**config.mk**
```make
export PLATFORM = asap7
export DESIGN_NAME = washer_sensor_timer
export DESIGN_NICKNAME = d
export VERILOG_FILES = /design/src/rtl/washer_pkg.sv /design/src/rtl/washer_dwell_timer.sv /design/src/rtl/washer_sensor_timer.sv
export SDC_FILE = /design/constraint.sdc
export NUM_CORES = 1
export LEC_CHECK = 0
export BUFFER_PORTS_ARGS = -buffer_cell BUFx4_ASAP7_75t_R
export CORE_MARGIN = 2
export CORE_UTILIZATION = 43
export CORNER = BC
export CTS_CLUSTER_DIAMETER = 20
export DETAILED_ROUTE_END_ITERATION = 7
export PLACE_DENSITY = 0.74
export SETUP_SLACK_MARGIN = 20.0
export SLEW_MARGIN = 20
export SYNTH_ARGS = -nofsm -noshare
export SYNTH_HDL_FRONTEND = slang
export SYNTH_SLANG_ARGS = --single-unit
```
**constraint.sdc**
```tcl
# times in ps, capacitances in fF
create_clock -name clk -period 225 [get_ports clk]
set_clock_uncertainty 15 [all_clocks]
set_input_delay 22.5 -clock clk [delete_from_list [all_inputs] [get_ports clk]]
set_output_delay 22.5 -clock clk [all_outputs]
set_load 0.5 [all_outputs]
```
**src/rtl/washer_pkg.sv**
```systemverilog
// Shared definitions for the washing-machine plant model: default durations,
// width helper, timer indices and the controller state encoding used by benches.
package washer_pkg;

    localparam int LEVEL_MAX_DEF        = 8;
    localparam int DETERGENT_CYCLES_DEF = 3;
    localparam int WASH_CYCLES_DEF      = 16;
    localparam int SPIN_CYCLES_DEF      = 12;

    // Dwell timer slots inside washer_sensor_timer
    localparam int TMR_DET  = 0;
    localparam int TMR_WASH = 1;
    localparam int TMR_SPIN = 2;
    localparam int TMR_NUM  = 3;

    typedef enum logic [2:0] {
        CTRL_CHECK_DOOR    = 3'd0,
        CTRL_FILL_WATER    = 3'd1,
        CTRL_ADD_DETERGENT = 3'd2,
        CTRL_CYCLE         = 3'd3,
        CTRL_DRAIN_WATER   = 3'd4,
        CTRL_SPIN          = 3'd5
    } ctrl_state_t;

    // Ceiling log2, minimum result 1 so a width is never zero.
    function automatic int clog2(input int value);
        int result;
        result = 1;
        for (int i = 1; i < 31; i++) begin
            if ((1 << i) < value) begin
                result = i + 1;
            end
        end
        return result;
    endfunction

endpackage

```
**src/rtl/washer_dwell_timer.sv**
```systemverilog
// Counts enabled edges up to TERMINAL and raises a sticky done flag on the last
// one; enable low holds the count, clear zeroes count and done.
module washer_dwell_timer
    import washer_pkg::*;
#(
    parameter int TERMINAL = 16
) (
    input  logic clk,
    input  logic reset,
    input  logic enable,
    input  logic clear,
    output logic done,
    output logic hit
);

    localparam int CW = clog2(TERMINAL + 1);
    localparam logic [CW-1:0] COUNT_LAST = CW'(TERMINAL - 1);
    localparam logic [CW-1:0] COUNT_TERM = CW'(TERMINAL);

    logic [CW-1:0] count_reg;
    logic [CW-1:0] count_next;
    logic          done_reg;
    logic          done_next;

    // hit marks the edge on which done is about to rise
    assign hit = enable && !clear && (count_reg == COUNT_LAST);

    always_comb begin
        count_next = count_reg;
        done_next  = done_reg;
        if (clear) begin
            count_next = '0;
            done_next  = 1'b0;
        end else if (enable && (count_reg != COUNT_TERM)) begin
            count_next = count_reg + 1'b1;
            if (hit) begin
                done_next = 1'b1;
            end
        end
    end

    always_ff @(posedge clk or negedge reset) begin
        if (!reset) begin
            count_reg <= '0;
            done_reg  <= 1'b0;
        end else begin
            count_reg <= count_next;
            done_reg  <= done_next;
        end
    end

    assign done = done_reg;

endmodule

```
**src/rtl/washer_sensor_timer.sv**
```systemverilog
// Plant-side responder: turns controller actuator outputs into tub level,
// full/empty sensors, detergent, wash and spin timeouts and an illegal-actuation flag.
module washer_sensor_timer
    import washer_pkg::*;
#(
    parameter  int LEVEL_MAX        = LEVEL_MAX_DEF,
    parameter  int DETERGENT_CYCLES = DETERGENT_CYCLES_DEF,
    parameter  int WASH_CYCLES      = WASH_CYCLES_DEF,
    parameter  int SPIN_CYCLES      = SPIN_CYCLES_DEF,
    localparam int LW               = clog2(LEVEL_MAX + 1)
) (
    input  logic          clk,
    input  logic          reset,
    input  logic          door_lock,
    input  logic          motor_on,
    input  logic          fill_value_on,
    input  logic          drain_value_on,
    input  logic          soap_wash,
    input  logic          water_wash,
    output logic          filled,
    output logic          drained,
    output logic          detergent_added,
    output logic          cycle_timeout,
    output logic          spin_timeout,
    output logic [LW-1:0] water_level,
    output logic          fault
);

    localparam logic [LW-1:0] LEVEL_FULL = LW'(LEVEL_MAX);

    logic [LW-1:0]      level_reg;
    logic [LW-1:0]      level_next;
    logic               detergent_reg;
    logic               detergent_next;
    logic               fault_reg;
    logic               fault_next;

    logic [TMR_NUM-1:0] tmr_enable;
    logic [TMR_NUM-1:0] tmr_clear;
    logic [TMR_NUM-1:0] tmr_done;
    logic [TMR_NUM-1:0] tmr_hit;

    logic               det_qual;
    logic               wash_qual;
    logic               spin_qual;

    // Water level: saturating single-step integrator, overlap of fill and drain holds
    always_comb begin
        level_next = level_reg;
        if (fill_value_on && !drain_value_on && (level_reg != LEVEL_FULL)) begin
            level_next = level_reg + 1'b1;
        end else if (drain_value_on && !fill_value_on && (level_reg != '0)) begin
            level_next = level_reg - 1'b1;
        end
    end

    assign filled  = (level_reg == LEVEL_FULL);
    assign drained = (level_reg == '0);

    assign det_qual  = soap_wash && filled;
    assign wash_qual = motor_on && filled && !drain_value_on;
    assign spin_qual = motor_on && drain_value_on && drained;

    assign tmr_enable[TMR_DET]  = det_qual;
    assign tmr_clear[TMR_DET]   = !det_qual;
    assign tmr_enable[TMR_WASH] = wash_qual;
    assign tmr_clear[TMR_WASH]  = !motor_on;
    assign tmr_enable[TMR_SPIN] = spin_qual;
    assign tmr_clear[TMR_SPIN]  = !motor_on;

    generate
        for (genvar gi = 0; gi < TMR_NUM; gi++) begin : g_timer
            washer_dwell_timer #(
                .TERMINAL((gi == TMR_DET)  ? DETERGENT_CYCLES :
                          (gi == TMR_WASH) ? WASH_CYCLES : SPIN_CYCLES)
            ) u_timer (
                .clk    (clk),
                .reset  (reset),
                .enable (tmr_enable[gi]),
                .clear  (tmr_clear[gi]),
                .done   (tmr_done[gi]),
                .hit    (tmr_hit[gi])
            );
        end
    endgenerate

    // The detergent flag outlives its qualifier; only an empty tub clears it,
    // and an empty tub beats a completion landing on the same edge.
    always_comb begin
        detergent_next = detergent_reg;
        if (level_next == '0) begin
            detergent_next = 1'b0;
        end else if (tmr_hit[TMR_DET]) begin
            detergent_next = 1'b1;
        end
    end

    assign fault_next = fault_reg
                      | (fill_value_on && drain_value_on)
                      | (motor_on && !door_lock);

    always_ff @(posedge clk or negedge reset) begin
        if (!reset) begin
            level_reg     <= '0;
            detergent_reg <= 1'b0;
            fault_reg     <= 1'b0;
        end else begin
            level_reg     <= level_next;
            detergent_reg <= detergent_next;
            fault_reg     <= fault_next;
        end
    end

    assign water_level     = level_reg;
    assign detergent_added = detergent_reg;
    assign cycle_timeout   = tmr_done[TMR_WASH];
    assign spin_timeout    = tmr_done[TMR_SPIN];
    assign fault           = fault_reg;

    // Rinse phase and the detergent timer's own done flag carry no plant behaviour
    logic unused_inputs;
    assign unused_inputs = &{1'b0, water_wash, tmr_done[TMR_DET],
                             tmr_hit[TMR_WASH], tmr_hit[TMR_SPIN]};

endmodule

```
==> results of run 1 <==
-- worst paths after layout --
path	to	from	slack [ps]
hold reg to reg	g_timer[1].u_timer.done	g_timer[1].u_timer.done	34
min in group asynchronous	g_timer[1].u_timer.count_reg[2]	reset	5
hold / removal	g_timer[2].u_timer.count_reg[1]	motor_on	5
max in group asynchronous	fault	reset	176
setup reg to reg	g_timer[2].u_timer.count_reg[0]	water_level[3]	34
setup / recovery	drained	water_level[3]	28
-- per-stage QoR --
step | worst slack (ps) | std cells
final | 28.0 | 193
after global routing | 21.9 | 193
after CTS | 22.7 | 193
after detailed placement | 36.5 | 182
after global placement | 38.1 | 182
after floorplan | 36.2 | 128
-- kinds of logic after synthesis --
group / Yosys count / synth area share, %
simple gates: 38 / 23.3
buf+inv: 26 / 9.95
flops: 19 / 46.0
compound gates: 18 / 12.3
xor+xnor: 7 / 7.35
fa+ha+maj: 1 / 0.837
other cells: 1 / 0.279
-- routing by layer --
layer  vias to the layer above  wire length [um]  global-route usage (%)
M2                         584               107                    8.43
M1                         427                 -                       -
M4                          17                17                    1.01
M6                           0                 0                       0
M3                          60               147                    7.36
M5                           0                19                    1.87
M7                           -                 0                       0
-- repair_timing --
| action | 4_1_cts | 5_1_grt |
|---|---|---|
| setup buffers | 1 | 0 |
| resized for setup | 0 | 2 |
| hold buffers | 6 | 0 |
| pin swaps | 0 | 0 |
| hold endpoints to repair | 33 | 0 |
| setup endpoints to repair | 1 | 2 |
-- final cells by class --
cell class / instances / area (sq um) / share of cell area, %
repair buffers: 24 / 2.25 / 11.3
well taps: 42 / 1.22 / 6.18
flip-flops and latches: 19 / 7.20 / 36.4
tie cells: 19 / 0.831 / 4.19
multi-input cells: 64 / 6.90 / 34.8
inverters: 21 / 0.962 / 4.86
clock buffers: 4 / 0.452 / 2.28
-- critical path: stages, from the launching register on --
cell and delay [ps]:
DFFASRHQNx1 51, BUFx3 21, AND4x2 32, BUFx4 21
-- where the power goes --
group / total (W) / switching, W / internal, W
clock: 0.0000895 / 0.0000414 / 0.0000481
sequential: 0.000122 / 0.0000213 / 0.000101
combinational: 0.000133 / 0.0000585 / 0.0000744
-- Yosys cell counts, drive strengths merged (3+ instances only) --
library cell,number
BUF,5
XNOR2,6
AND4,4
AND3,7
OA21,4
NOR2,3
OA211,4
OR3,6
NAND2,4
OR4,6
AND2,5
INV,21
AO21,5
DFFASRHQN,19
==> key figures, run 1 <==
Worst setup path
  – Worst path arrival time: 159 ps
  – Critical path data required time: 188 ps
  – Max Fanout on Critical Path: 6
  – Crit. End Element: primary output
  – Critical path class: reg -> out
  – Cell count of the worst reg-to-reg path: 5
  – Startpoint types: flip-flop

Place
  – Post-DP Area: 18.8 sq um
  – GP Congestion: 0.493
  – PortBufs: 16
  – DP Wirelength: 213 um

Clock tree
  – Worst-Skew Late Latency: 34 ps
  – CTS Sinks: 19
  – CTS clk-pin slew, worst paths: 26 ps
  – Clk root buf: BUFx2
  – TritonCTS buffer count: 3
  – H-tree depth: 1
  – Longest Clk Path Bufs: 2
  – CTS tree: built

Routing
  – Drt drc: 0
  – Vias: 1088
  – Post-DRT Antenna Nets: 0
  – Routed WL: 291 um
  – DR iter-0 viols: 37
  – DR pass1 iterations: 3
  – Wirelength per Cell: 1.51 um
  – Via density per instance: 5.64

Floorplanning
  – IO Count: 18
  – Die height: 10.0 um
  – Cell Rows: 21
  – Die ar.: 101 sq um
  – Initial Util: 46.5%
  – Die width: 10.0 um
  – Core ar.: 33.7 sq um

Layout
  – Ant. Diodes: 0
  – # fillers: 173
  – Final core utilization: 58.8%
  – Nets: 160
  – Most frequent cells in the layout: INVx1, DFFASRHQNx1, TIEHIx1, BUFx4, BUFx2
  – Ratio of cells with drive above 1 in the final layout: 35.8%
  – Final Cell Area: 19.8 sq um
  – Area Growth Syn to Fin: 26.4%
  – Number of flip-flops under the largest register name: 11

Global route
  – Largest net degree at the start of global routing: 20
  – GRT Total Usage: 3.83%
  – First-pass GRT wire length: 504 um
  – Number of global-route vias before repair: 1081
  – Overflow after GRT: 0

Synthesis
  – Mapped Cells: 110
  – Cell taking the most area after synthesis: DFFASRHQNx1
  – Synth Register Bits: 19
  – Synth top area share: 46.0%
  – Mean post-synth cell area: 0.142 sq um
  – Distinct cells, synth: 29
  – Seq/Total Area, Yosys: 46.0%
  – Yosys warning count: 1
  – Mapped cell area: 15.7 sq um
  – Main flop type after synthesis: DFFASRHQNx1
  – Synth area leaders: DFFASRHQNx1, INVx1, XNOR2x2
  – Post-synth ARST share: 100%

Timing
  – Tmin final: 197 ps
  – Part of the cycle the worst path needs: 87.5%
  – FMAX: 5.08 GHz
  – Max-slew violation count: 0
  – TNS Setup: 0 ps
  – Worst Max-Slew Pin Slew: 60.9 ps
  – Unrepaired setup endpoints after global routing: no
  – Slew HR: 81.0%
  – Worst hold margin: 4.78 ps
  – Final setup viols: 0
  – Final hold vios: 0

Min path
  – Hold depth: 3
  – Min-delay worst type: in -> reg

Power and ir drop
  – Leak pwr: 10.1 nW
  – Power per cell area: 17400 nW/um^2
  – Peak supply drop: 0.00548 V
  – Pwr Total: 0.000345 W

Job
  – MaxCap Viol Count: 0

Status
  – Run status: finished, final reports clean
Note: power is estimated with default switching activity, not from simulation.
==> run 2: changes to the inputs <==
- clock period: 225 -> 210 ps (I/O delays scaled with it)
==> key figures, run 2 (synthesis results as in run 1) <==
Power and ir drop
  – Switch share: 37.6% (+2.4 points)
  – Seq pwr share: 36.6% (+1.1 points)
  – Pwr Total: 0.000353 W (+2.6%)
  – Clock group share of total power: 19.2% (-6.8 points)
  – Leak pwr: 10.5 nW (+3.4%)
  – Peak supply drop: 0.00368 V (-33%)
  – Combinational share of power: 44.2% (+5.7 points)
  – Power per cell area: 17600 nW/um^2 (+1.4%)
  – Net Sw Power: 0.000133 W (+9.7%)
  – Total internal power: 0.000221 W (-1.3%)

Timing
  – Part of the cycle the worst path needs: 89.1%
  – Slew HR: 80.2% (-0.78 points)
  – Worst Max-Slew Pin Slew: 63.4 ps (+2.51 ps)
  – Max-slew violation count: 0 (unchanged)
  – Final hold vios: 0 (unchanged)
  – Final setup viols: 0 (unchanged)
  – TNS Setup: 0 ps (unchanged)
  – Unrepaired setup endpoints after global routing: yes
  – Tmin final: 187 ps
  – FMAX: 5.35 GHz

Global route
  – First-pass GRT wire length: 502 um (-0.40%)
  – Number of global-route vias before repair: 1068 (-1.2%)
  – Largest net degree at the start of global routing: 20 (unchanged)
  – Overflow after GRT: 0 (unchanged)
  – GRT Total Usage: 3.93% (+0.11 points)

Status
  – Run status: finished, final reports clean

Layout
  – Number of flip-flops under the largest register name: 11 (unchanged)
  – # fillers: 183 (+5.8%)
  – Register cell area after layout: 7.20 sq um (unchanged)
  – Most frequent cells in the layout: DFFASRHQNx1, TIEHIx1, INVx1, BUFx4, BUFx2
  – Multi-input gate area: 6.90 sq um (unchanged)
  – Area Growth Syn to Fin: 27.9%
  – Ratio of cells with drive above 1 in the final layout: 38.1% (+2.3 points)
  – Nets: 164 (+2.5%)
  – Ant. Diodes: 0 (unchanged)

Clock tree
  – Worst-Skew Late Latency: 34 ps (about the same)
  – CTS Sinks: 19 (unchanged)
  – TritonCTS buffer count: 3 (unchanged)
  – H-tree depth: 1 (unchanged)
  – Longest Clk Path Bufs: 2 (unchanged)
  – Clk root buf: BUFx2
  – CTS tree: built
  – CTS clk-pin slew, worst paths: 24 ps (-2 ps)

Routing
  – Drt drc: 0 (unchanged)
  – Post-DRT Antenna Nets: 0 (unchanged)
  – DR iter-0 viols: 29 (-22%)
  – Vias: 1144 (+5.1%)
  – Routed WL: 306 um (+5.2%)
  – Via density per instance: 5.81 (+3.0%)
  – DR pass1 iterations: 4 (+1)
  – Wirelength per Cell: 1.55 um (+3.0%)

Worst setup path
  – Startpoint types: flip-flop
  – Critical Path End: g_timer[1].u_timer.count_reg[4]
  – Cell count of the worst reg-to-reg path: 4 (-1)
  – Ordered list of cells on the worst path: OR4x1, OR5x1, XOR2x2, AND2x2
  – Worst Setup SP: g_timer[1].u_timer.count_reg[1]
  – Worst path max stage delay: 52 ps (about the same)
  – Setup slack, reg-to-reg: 23 ps (-11 ps)
  – Critical path data required time: 217 ps (+30 ps)
  – Crit. End Element: flip-flop
  – Worst R2R Start: g_timer[1].u_timer.count_reg[1]
  – Worst path arrival time: 195 ps (+35 ps)
  – Max Fanout on Critical Path: 4 (-2)
  – Crit-path slowest cell: DFFASRHQNx1
  – Critical path class: reg -> reg
  – Worst reg2reg path endpoint: g_timer[1].u_timer.count_reg[4]

Job
  – MaxCap Viol Count: 0 (unchanged)

Floorplanning
  – Cell Rows: 21 (unchanged)
  – Initial Util: 46.5% (unchanged)
  – Die height: 10.0 um (unchanged)
  – Die width: 10.0 um (unchanged)
  – Core ar.: 33.7 sq um (unchanged)
  – IO Count: 18 (unchanged)
  – Die ar.: 101 sq um (unchanged)

Min path
  – Min-delay worst type: in -> reg

Place
  – DP Wirelength: 209 um (-1.7%)
  – GP Congestion: 0.498 (+1.1%)
  – PortBufs: 16 (unchanged)
-- run 2: metal layers --
layer	routed length [um]	vias up	part of all wire (%)	global-route usage (%)
M1	-	433	-	-
M2	114	635	37	8.24
M3	155	58	51	7.67
M4	17	18	5.6	1.13
M5	19	0	6.2	2.21
M6	0	0	0	0
M7	0	-	0	0
-- run 2: final cells by class --
type	count	area share, %
clock buffer	4	1.45
inverter	21	4.87
multi-input combinational	64	34.4
sequential	19	35.9
tap	42	6.11
tie	19	4.15
timing repair buffer	28	13.1
-- run 2: worst max-delay path, delay by kind of cell (launching register included) --
family	cells	cell delay [ps]
simple gates	3	80
flops	1	52
xor+xnor	1	27
-- run 2: worst min-delay path by stage --
stage	startpoint	endpoint	depth (start not counted)
after floorplan	reset	detergent_added	0
after global placement	reset	g_timer[0].u_timer.count_reg[0]	1
after detailed placement	reset	detergent_added	1
after CTS	motor_on	g_timer[2].u_timer.count_reg[1]	3
after global routing	motor_on	g_timer[2].u_timer.count_reg[1]	3
final	motor_on	g_timer[2].u_timer.count_reg[1]	3
-- run 2: per-stage QoR --
| stage | instance area [sq um] | setup WS, ps | hold WS, ps | utilization (%) | cells |
|---|---|---|---|---|---|
| after global placement | 18.8 | 23.2 | 15.4 | 55.8 | 182 |
| after detailed placement | 18.8 | 21.8 | 15.0 | 55.8 | 182 |
| after floorplan | 16.5 | 21.2 | -10.9 | - | 128 |
| after CTS | 20.0 | 24.0 | 3.06 | 59.4 | 197 |
| after global routing | 20.0 | 19.2 | 2.18 | 59.5 | 197 |
| final | 20.0 | 23.0 | 4.31 | 59.5 | 197 |
-- run 2: repair_timing --
action | in CTS | in global routing
setup buffers | 5 | 0
gates resized for setup | 2 | 3
endpoints found under the hold margin | 33 | 0
pin swaps | 0 | 1
setup endpoints to repair | 3 | 3
hold buffers | 6 | 0
cloned | 0 | 0
-- run 2: power by group through the flow --
stage	Combinational (W)	Sequential (W)	Clock, W
floorplan	0.000109	0.000130	0
global placement	0.000136	0.000134	0
detailed placement	0.000137	0.000135	0
CTS	0.000155	0.000128	0.0000690
global route	0.000164	0.000131	0.0000742
finish	0.000156	0.000129	0.0000680
==> run 3: changes to the inputs <==
- CORE_ASPECT_RATIO: default -> 1.75
- GPL_TIMING_DRIVEN: default -> 0
- PLACE_DENSITY: 0.74 -> default
- PLACE_DENSITY_LB_ADDON: default -> 0.05
==> key figures, run 3 (synthesis results as in run 1) <==
Routing
  – Routed WL: 320 um (+4.6%)
  – Wirelength per Cell: 1.46 um (-5.9%)
  – DR iter-0 viols: 27 (-6.9%)
  – DR pass1 iterations: 4 (unchanged)
  – Vias: 1160 (+1.4%)
  – Post-DRT Antenna Nets: 0 (unchanged)
  – Drt drc: 0 (unchanged)
  – Via density per instance: 5.30 (-8.8%)

Layout
  – Nets: 172 (+4.9%)
  – Final core utilization: 63.2% (+3.6 points)
  – Ant. Diodes: 0 (unchanged)
  – Fin cells: 219 (+11%)
  – Area Growth Syn to Fin: 36.6%
  – Most frequent cells in the layout: INVx1, DFFASRHQNx1, TIEHIx1, BUFx4, BUFx2
  – Number of flip-flops under the largest register name: 11 (unchanged)
  – Ratio of cells with drive above 1 in the final layout: 39.3% (+1.2 points)

Floorplanning
  – Initial Util: 46.3% (-0.28 points)
  – Die height: 12.0 um (+19%)
  – Core ar.: 33.9 sq um (+0.61%)
  – IO Count: 18 (unchanged)
  – Cell Rows: 28 (+33%)
  – Die width: 8.56 um (-15%)
  – Die ar.: 103 sq um (+1.9%)

Global route
  – Largest net degree at the start of global routing: 20 (unchanged)
  – First-pass GRT wire length: 519 um (+3.4%)
  – Overflow after GRT: 0 (unchanged)
  – Number of global-route vias before repair: 1124 (+5.2%)
  – GRT Total Usage: 3.74% (-0.20 points)

Power and ir drop
  – Leak pwr: 11.8 nW (+12%)
  – Total internal power: 0.000233 W (+5.5%)
  – Switch share: 36.7% (-0.90 points)
  – Seq pwr share: 34.6% (-2.0 points)
  – Net Sw Power: 0.000135 W (+1.5%)
  – Combinational share of power: 46.7% (+2.5 points)
  – Power per cell area: 17200 nW/um^2 (-2.6%)
  – Clock group share of total power: 18.7% (-0.5 points)
  – Peak supply drop: 0.00601 V (+63%)

Clock tree
  – Worst-Skew Late Latency: 34 ps (about the same)
  – H-tree depth: 1 (unchanged)
  – CTS Sinks: 19 (unchanged)
  – CTS tree: built
  – Clk root buf: BUFx2
  – TritonCTS buffer count: 3 (unchanged)
  – CTS clk-pin slew, worst paths: 24 ps (about the same)
  – Longest Clk Path Bufs: 2 (unchanged)

Timing
  – Part of the cycle the worst path needs: 90.0% (+0.93 points)
  – FMAX: 5.29 GHz (-1.0%)
  – Tmin final: 189 ps (+1.96 ps)
  – Slew HR: 78.3% (-1.9 points)
  – Max-slew violation count: 0 (unchanged)
  – TNS Setup: 0 ps (unchanged)
  – Final hold vios: 0 (unchanged)
  – Worst Max-Slew Pin Slew: 69.5 ps (+6.07 ps)
  – Unrepaired setup endpoints after global routing: yes
  – Final setup viols: 0 (unchanged)

Place
  – DP Wirelength: 237 um (+13%)
  – PortBufs: 15 (-1)
  – GP Congestion: 0.543 (+8.9%)
  – # placed instances: 199 (+9.3%)

Job
  – MaxCap Viol Count: 0 (unchanged)

Status
  – Run status: finished, final reports clean

Worst setup path
  – Crit-path slowest cell: DFFASRHQNx1
  – Critical path data required time: 174 ps (-43 ps)
  – Startpoint types: flip-flop
  – Cell count of the worst reg-to-reg path: 7 (+3)
  – Worst path arrival time: 153 ps (-42 ps)
  – Critical path class: reg -> out
  – Crit. End Element: primary output
  – Max Fanout on Critical Path: 6 (+2)
  – Cell mode on critical path: BUFx6f
  – Worst path max stage delay: 46 ps (-7 ps)
  – Ordered list of cells on the worst path: BUFx6f, INVx4, AND4x1, BUFx3, BUFx6f

Min path
  – Min-delay worst type: in -> async
[run 3: cell types whose count changed in the layout (fill, tap and decap cells not counted), sizes merged]
| cell | delta |
|---|---|
| BUF | +8 |
[run 3: cell type report]
class,count,area (sq um)
Tap cell,56,1.63
Sequential cell,19,7.20
Multi-Input combinational cell,64,6.93
Inverter,21,0.977
Tie cell,19,0.831
Buffer,5,0.598
Fill cell,206,12.5
Clock buffer,4,0.292
Timing Repair Buffer,31,2.95
[run 3: repair_timing]
action / 4_1_cts / 5_1_grt
setup endpoints to repair: 3 / 6
hold buffers: 7 / 0
endpoints found under the hold margin: 23 / 0
gates resized for setup: 0 / 7
setup buffers: 5 / 4
pin swaps: 0 / 2
[run 3: critical path: cells and delay by family, from the launching register on]
| kind | cells | cell delay [ps] |
|---|---|---|
| buffers and inverters | 4 | 51 |
| flip-flops | 1 | 46 |
| AND/OR/NAND/NOR | 1 | 22 |
[run 3: per-stage QoR]
step,cell area [sq um],hold slack [ps],worst slack (ps),total power (W)
2_1_floorplan,16.5,-10.9,21.2,0.000239
3_3_place_gp,19.6,15.4,16.1,0.000284
3_5_place_dp,19.6,15.2,15.3,0.000285
4_1_cts,20.9,3.75,14.5,0.000362
5_1_grt,21.4,3.32,16.7,0.000383
6_report,21.4,1.43,21.0,0.000368
[run 3: worst paths after layout]
kind,start,endpoint,slack [ps]
setup / recovery,water_level[3],filled,21
hold / removal,reset,g_timer[1].u_timer.count_reg[4],1
setup reg to reg,water_level[3],detergent_added,21
hold reg to reg,g_timer[1].u_timer.done,g_timer[1].u_timer.done,34
max in group asynchronous,reset,g_timer[2].u_timer.done,159
min in group clk,door_lock,fault,4
[run 3: power by group through the flow]
stage / logic [W] / registers, W / clock network (W)
floorplan: 0.000109 / 0.000130 / 0
global placement: 0.000151 / 0.000133 / 0
detailed placement: 0.000152 / 0.000133 / 0
CTS: 0.000165 / 0.000127 / 0.0000696
global route: 0.000180 / 0.000129 / 0.0000735
finish: 0.000172 / 0.000127 / 0.0000687
[run 3: metal layers]
metal	GRT usage (%)	wire, um	up-vias
M1	-	-	451
M2	6.92	103	644
M3	8.36	180	50
M4	1.27	21	15
M5	1.38	13	0
M6	0	0	0
M7	0	0	-
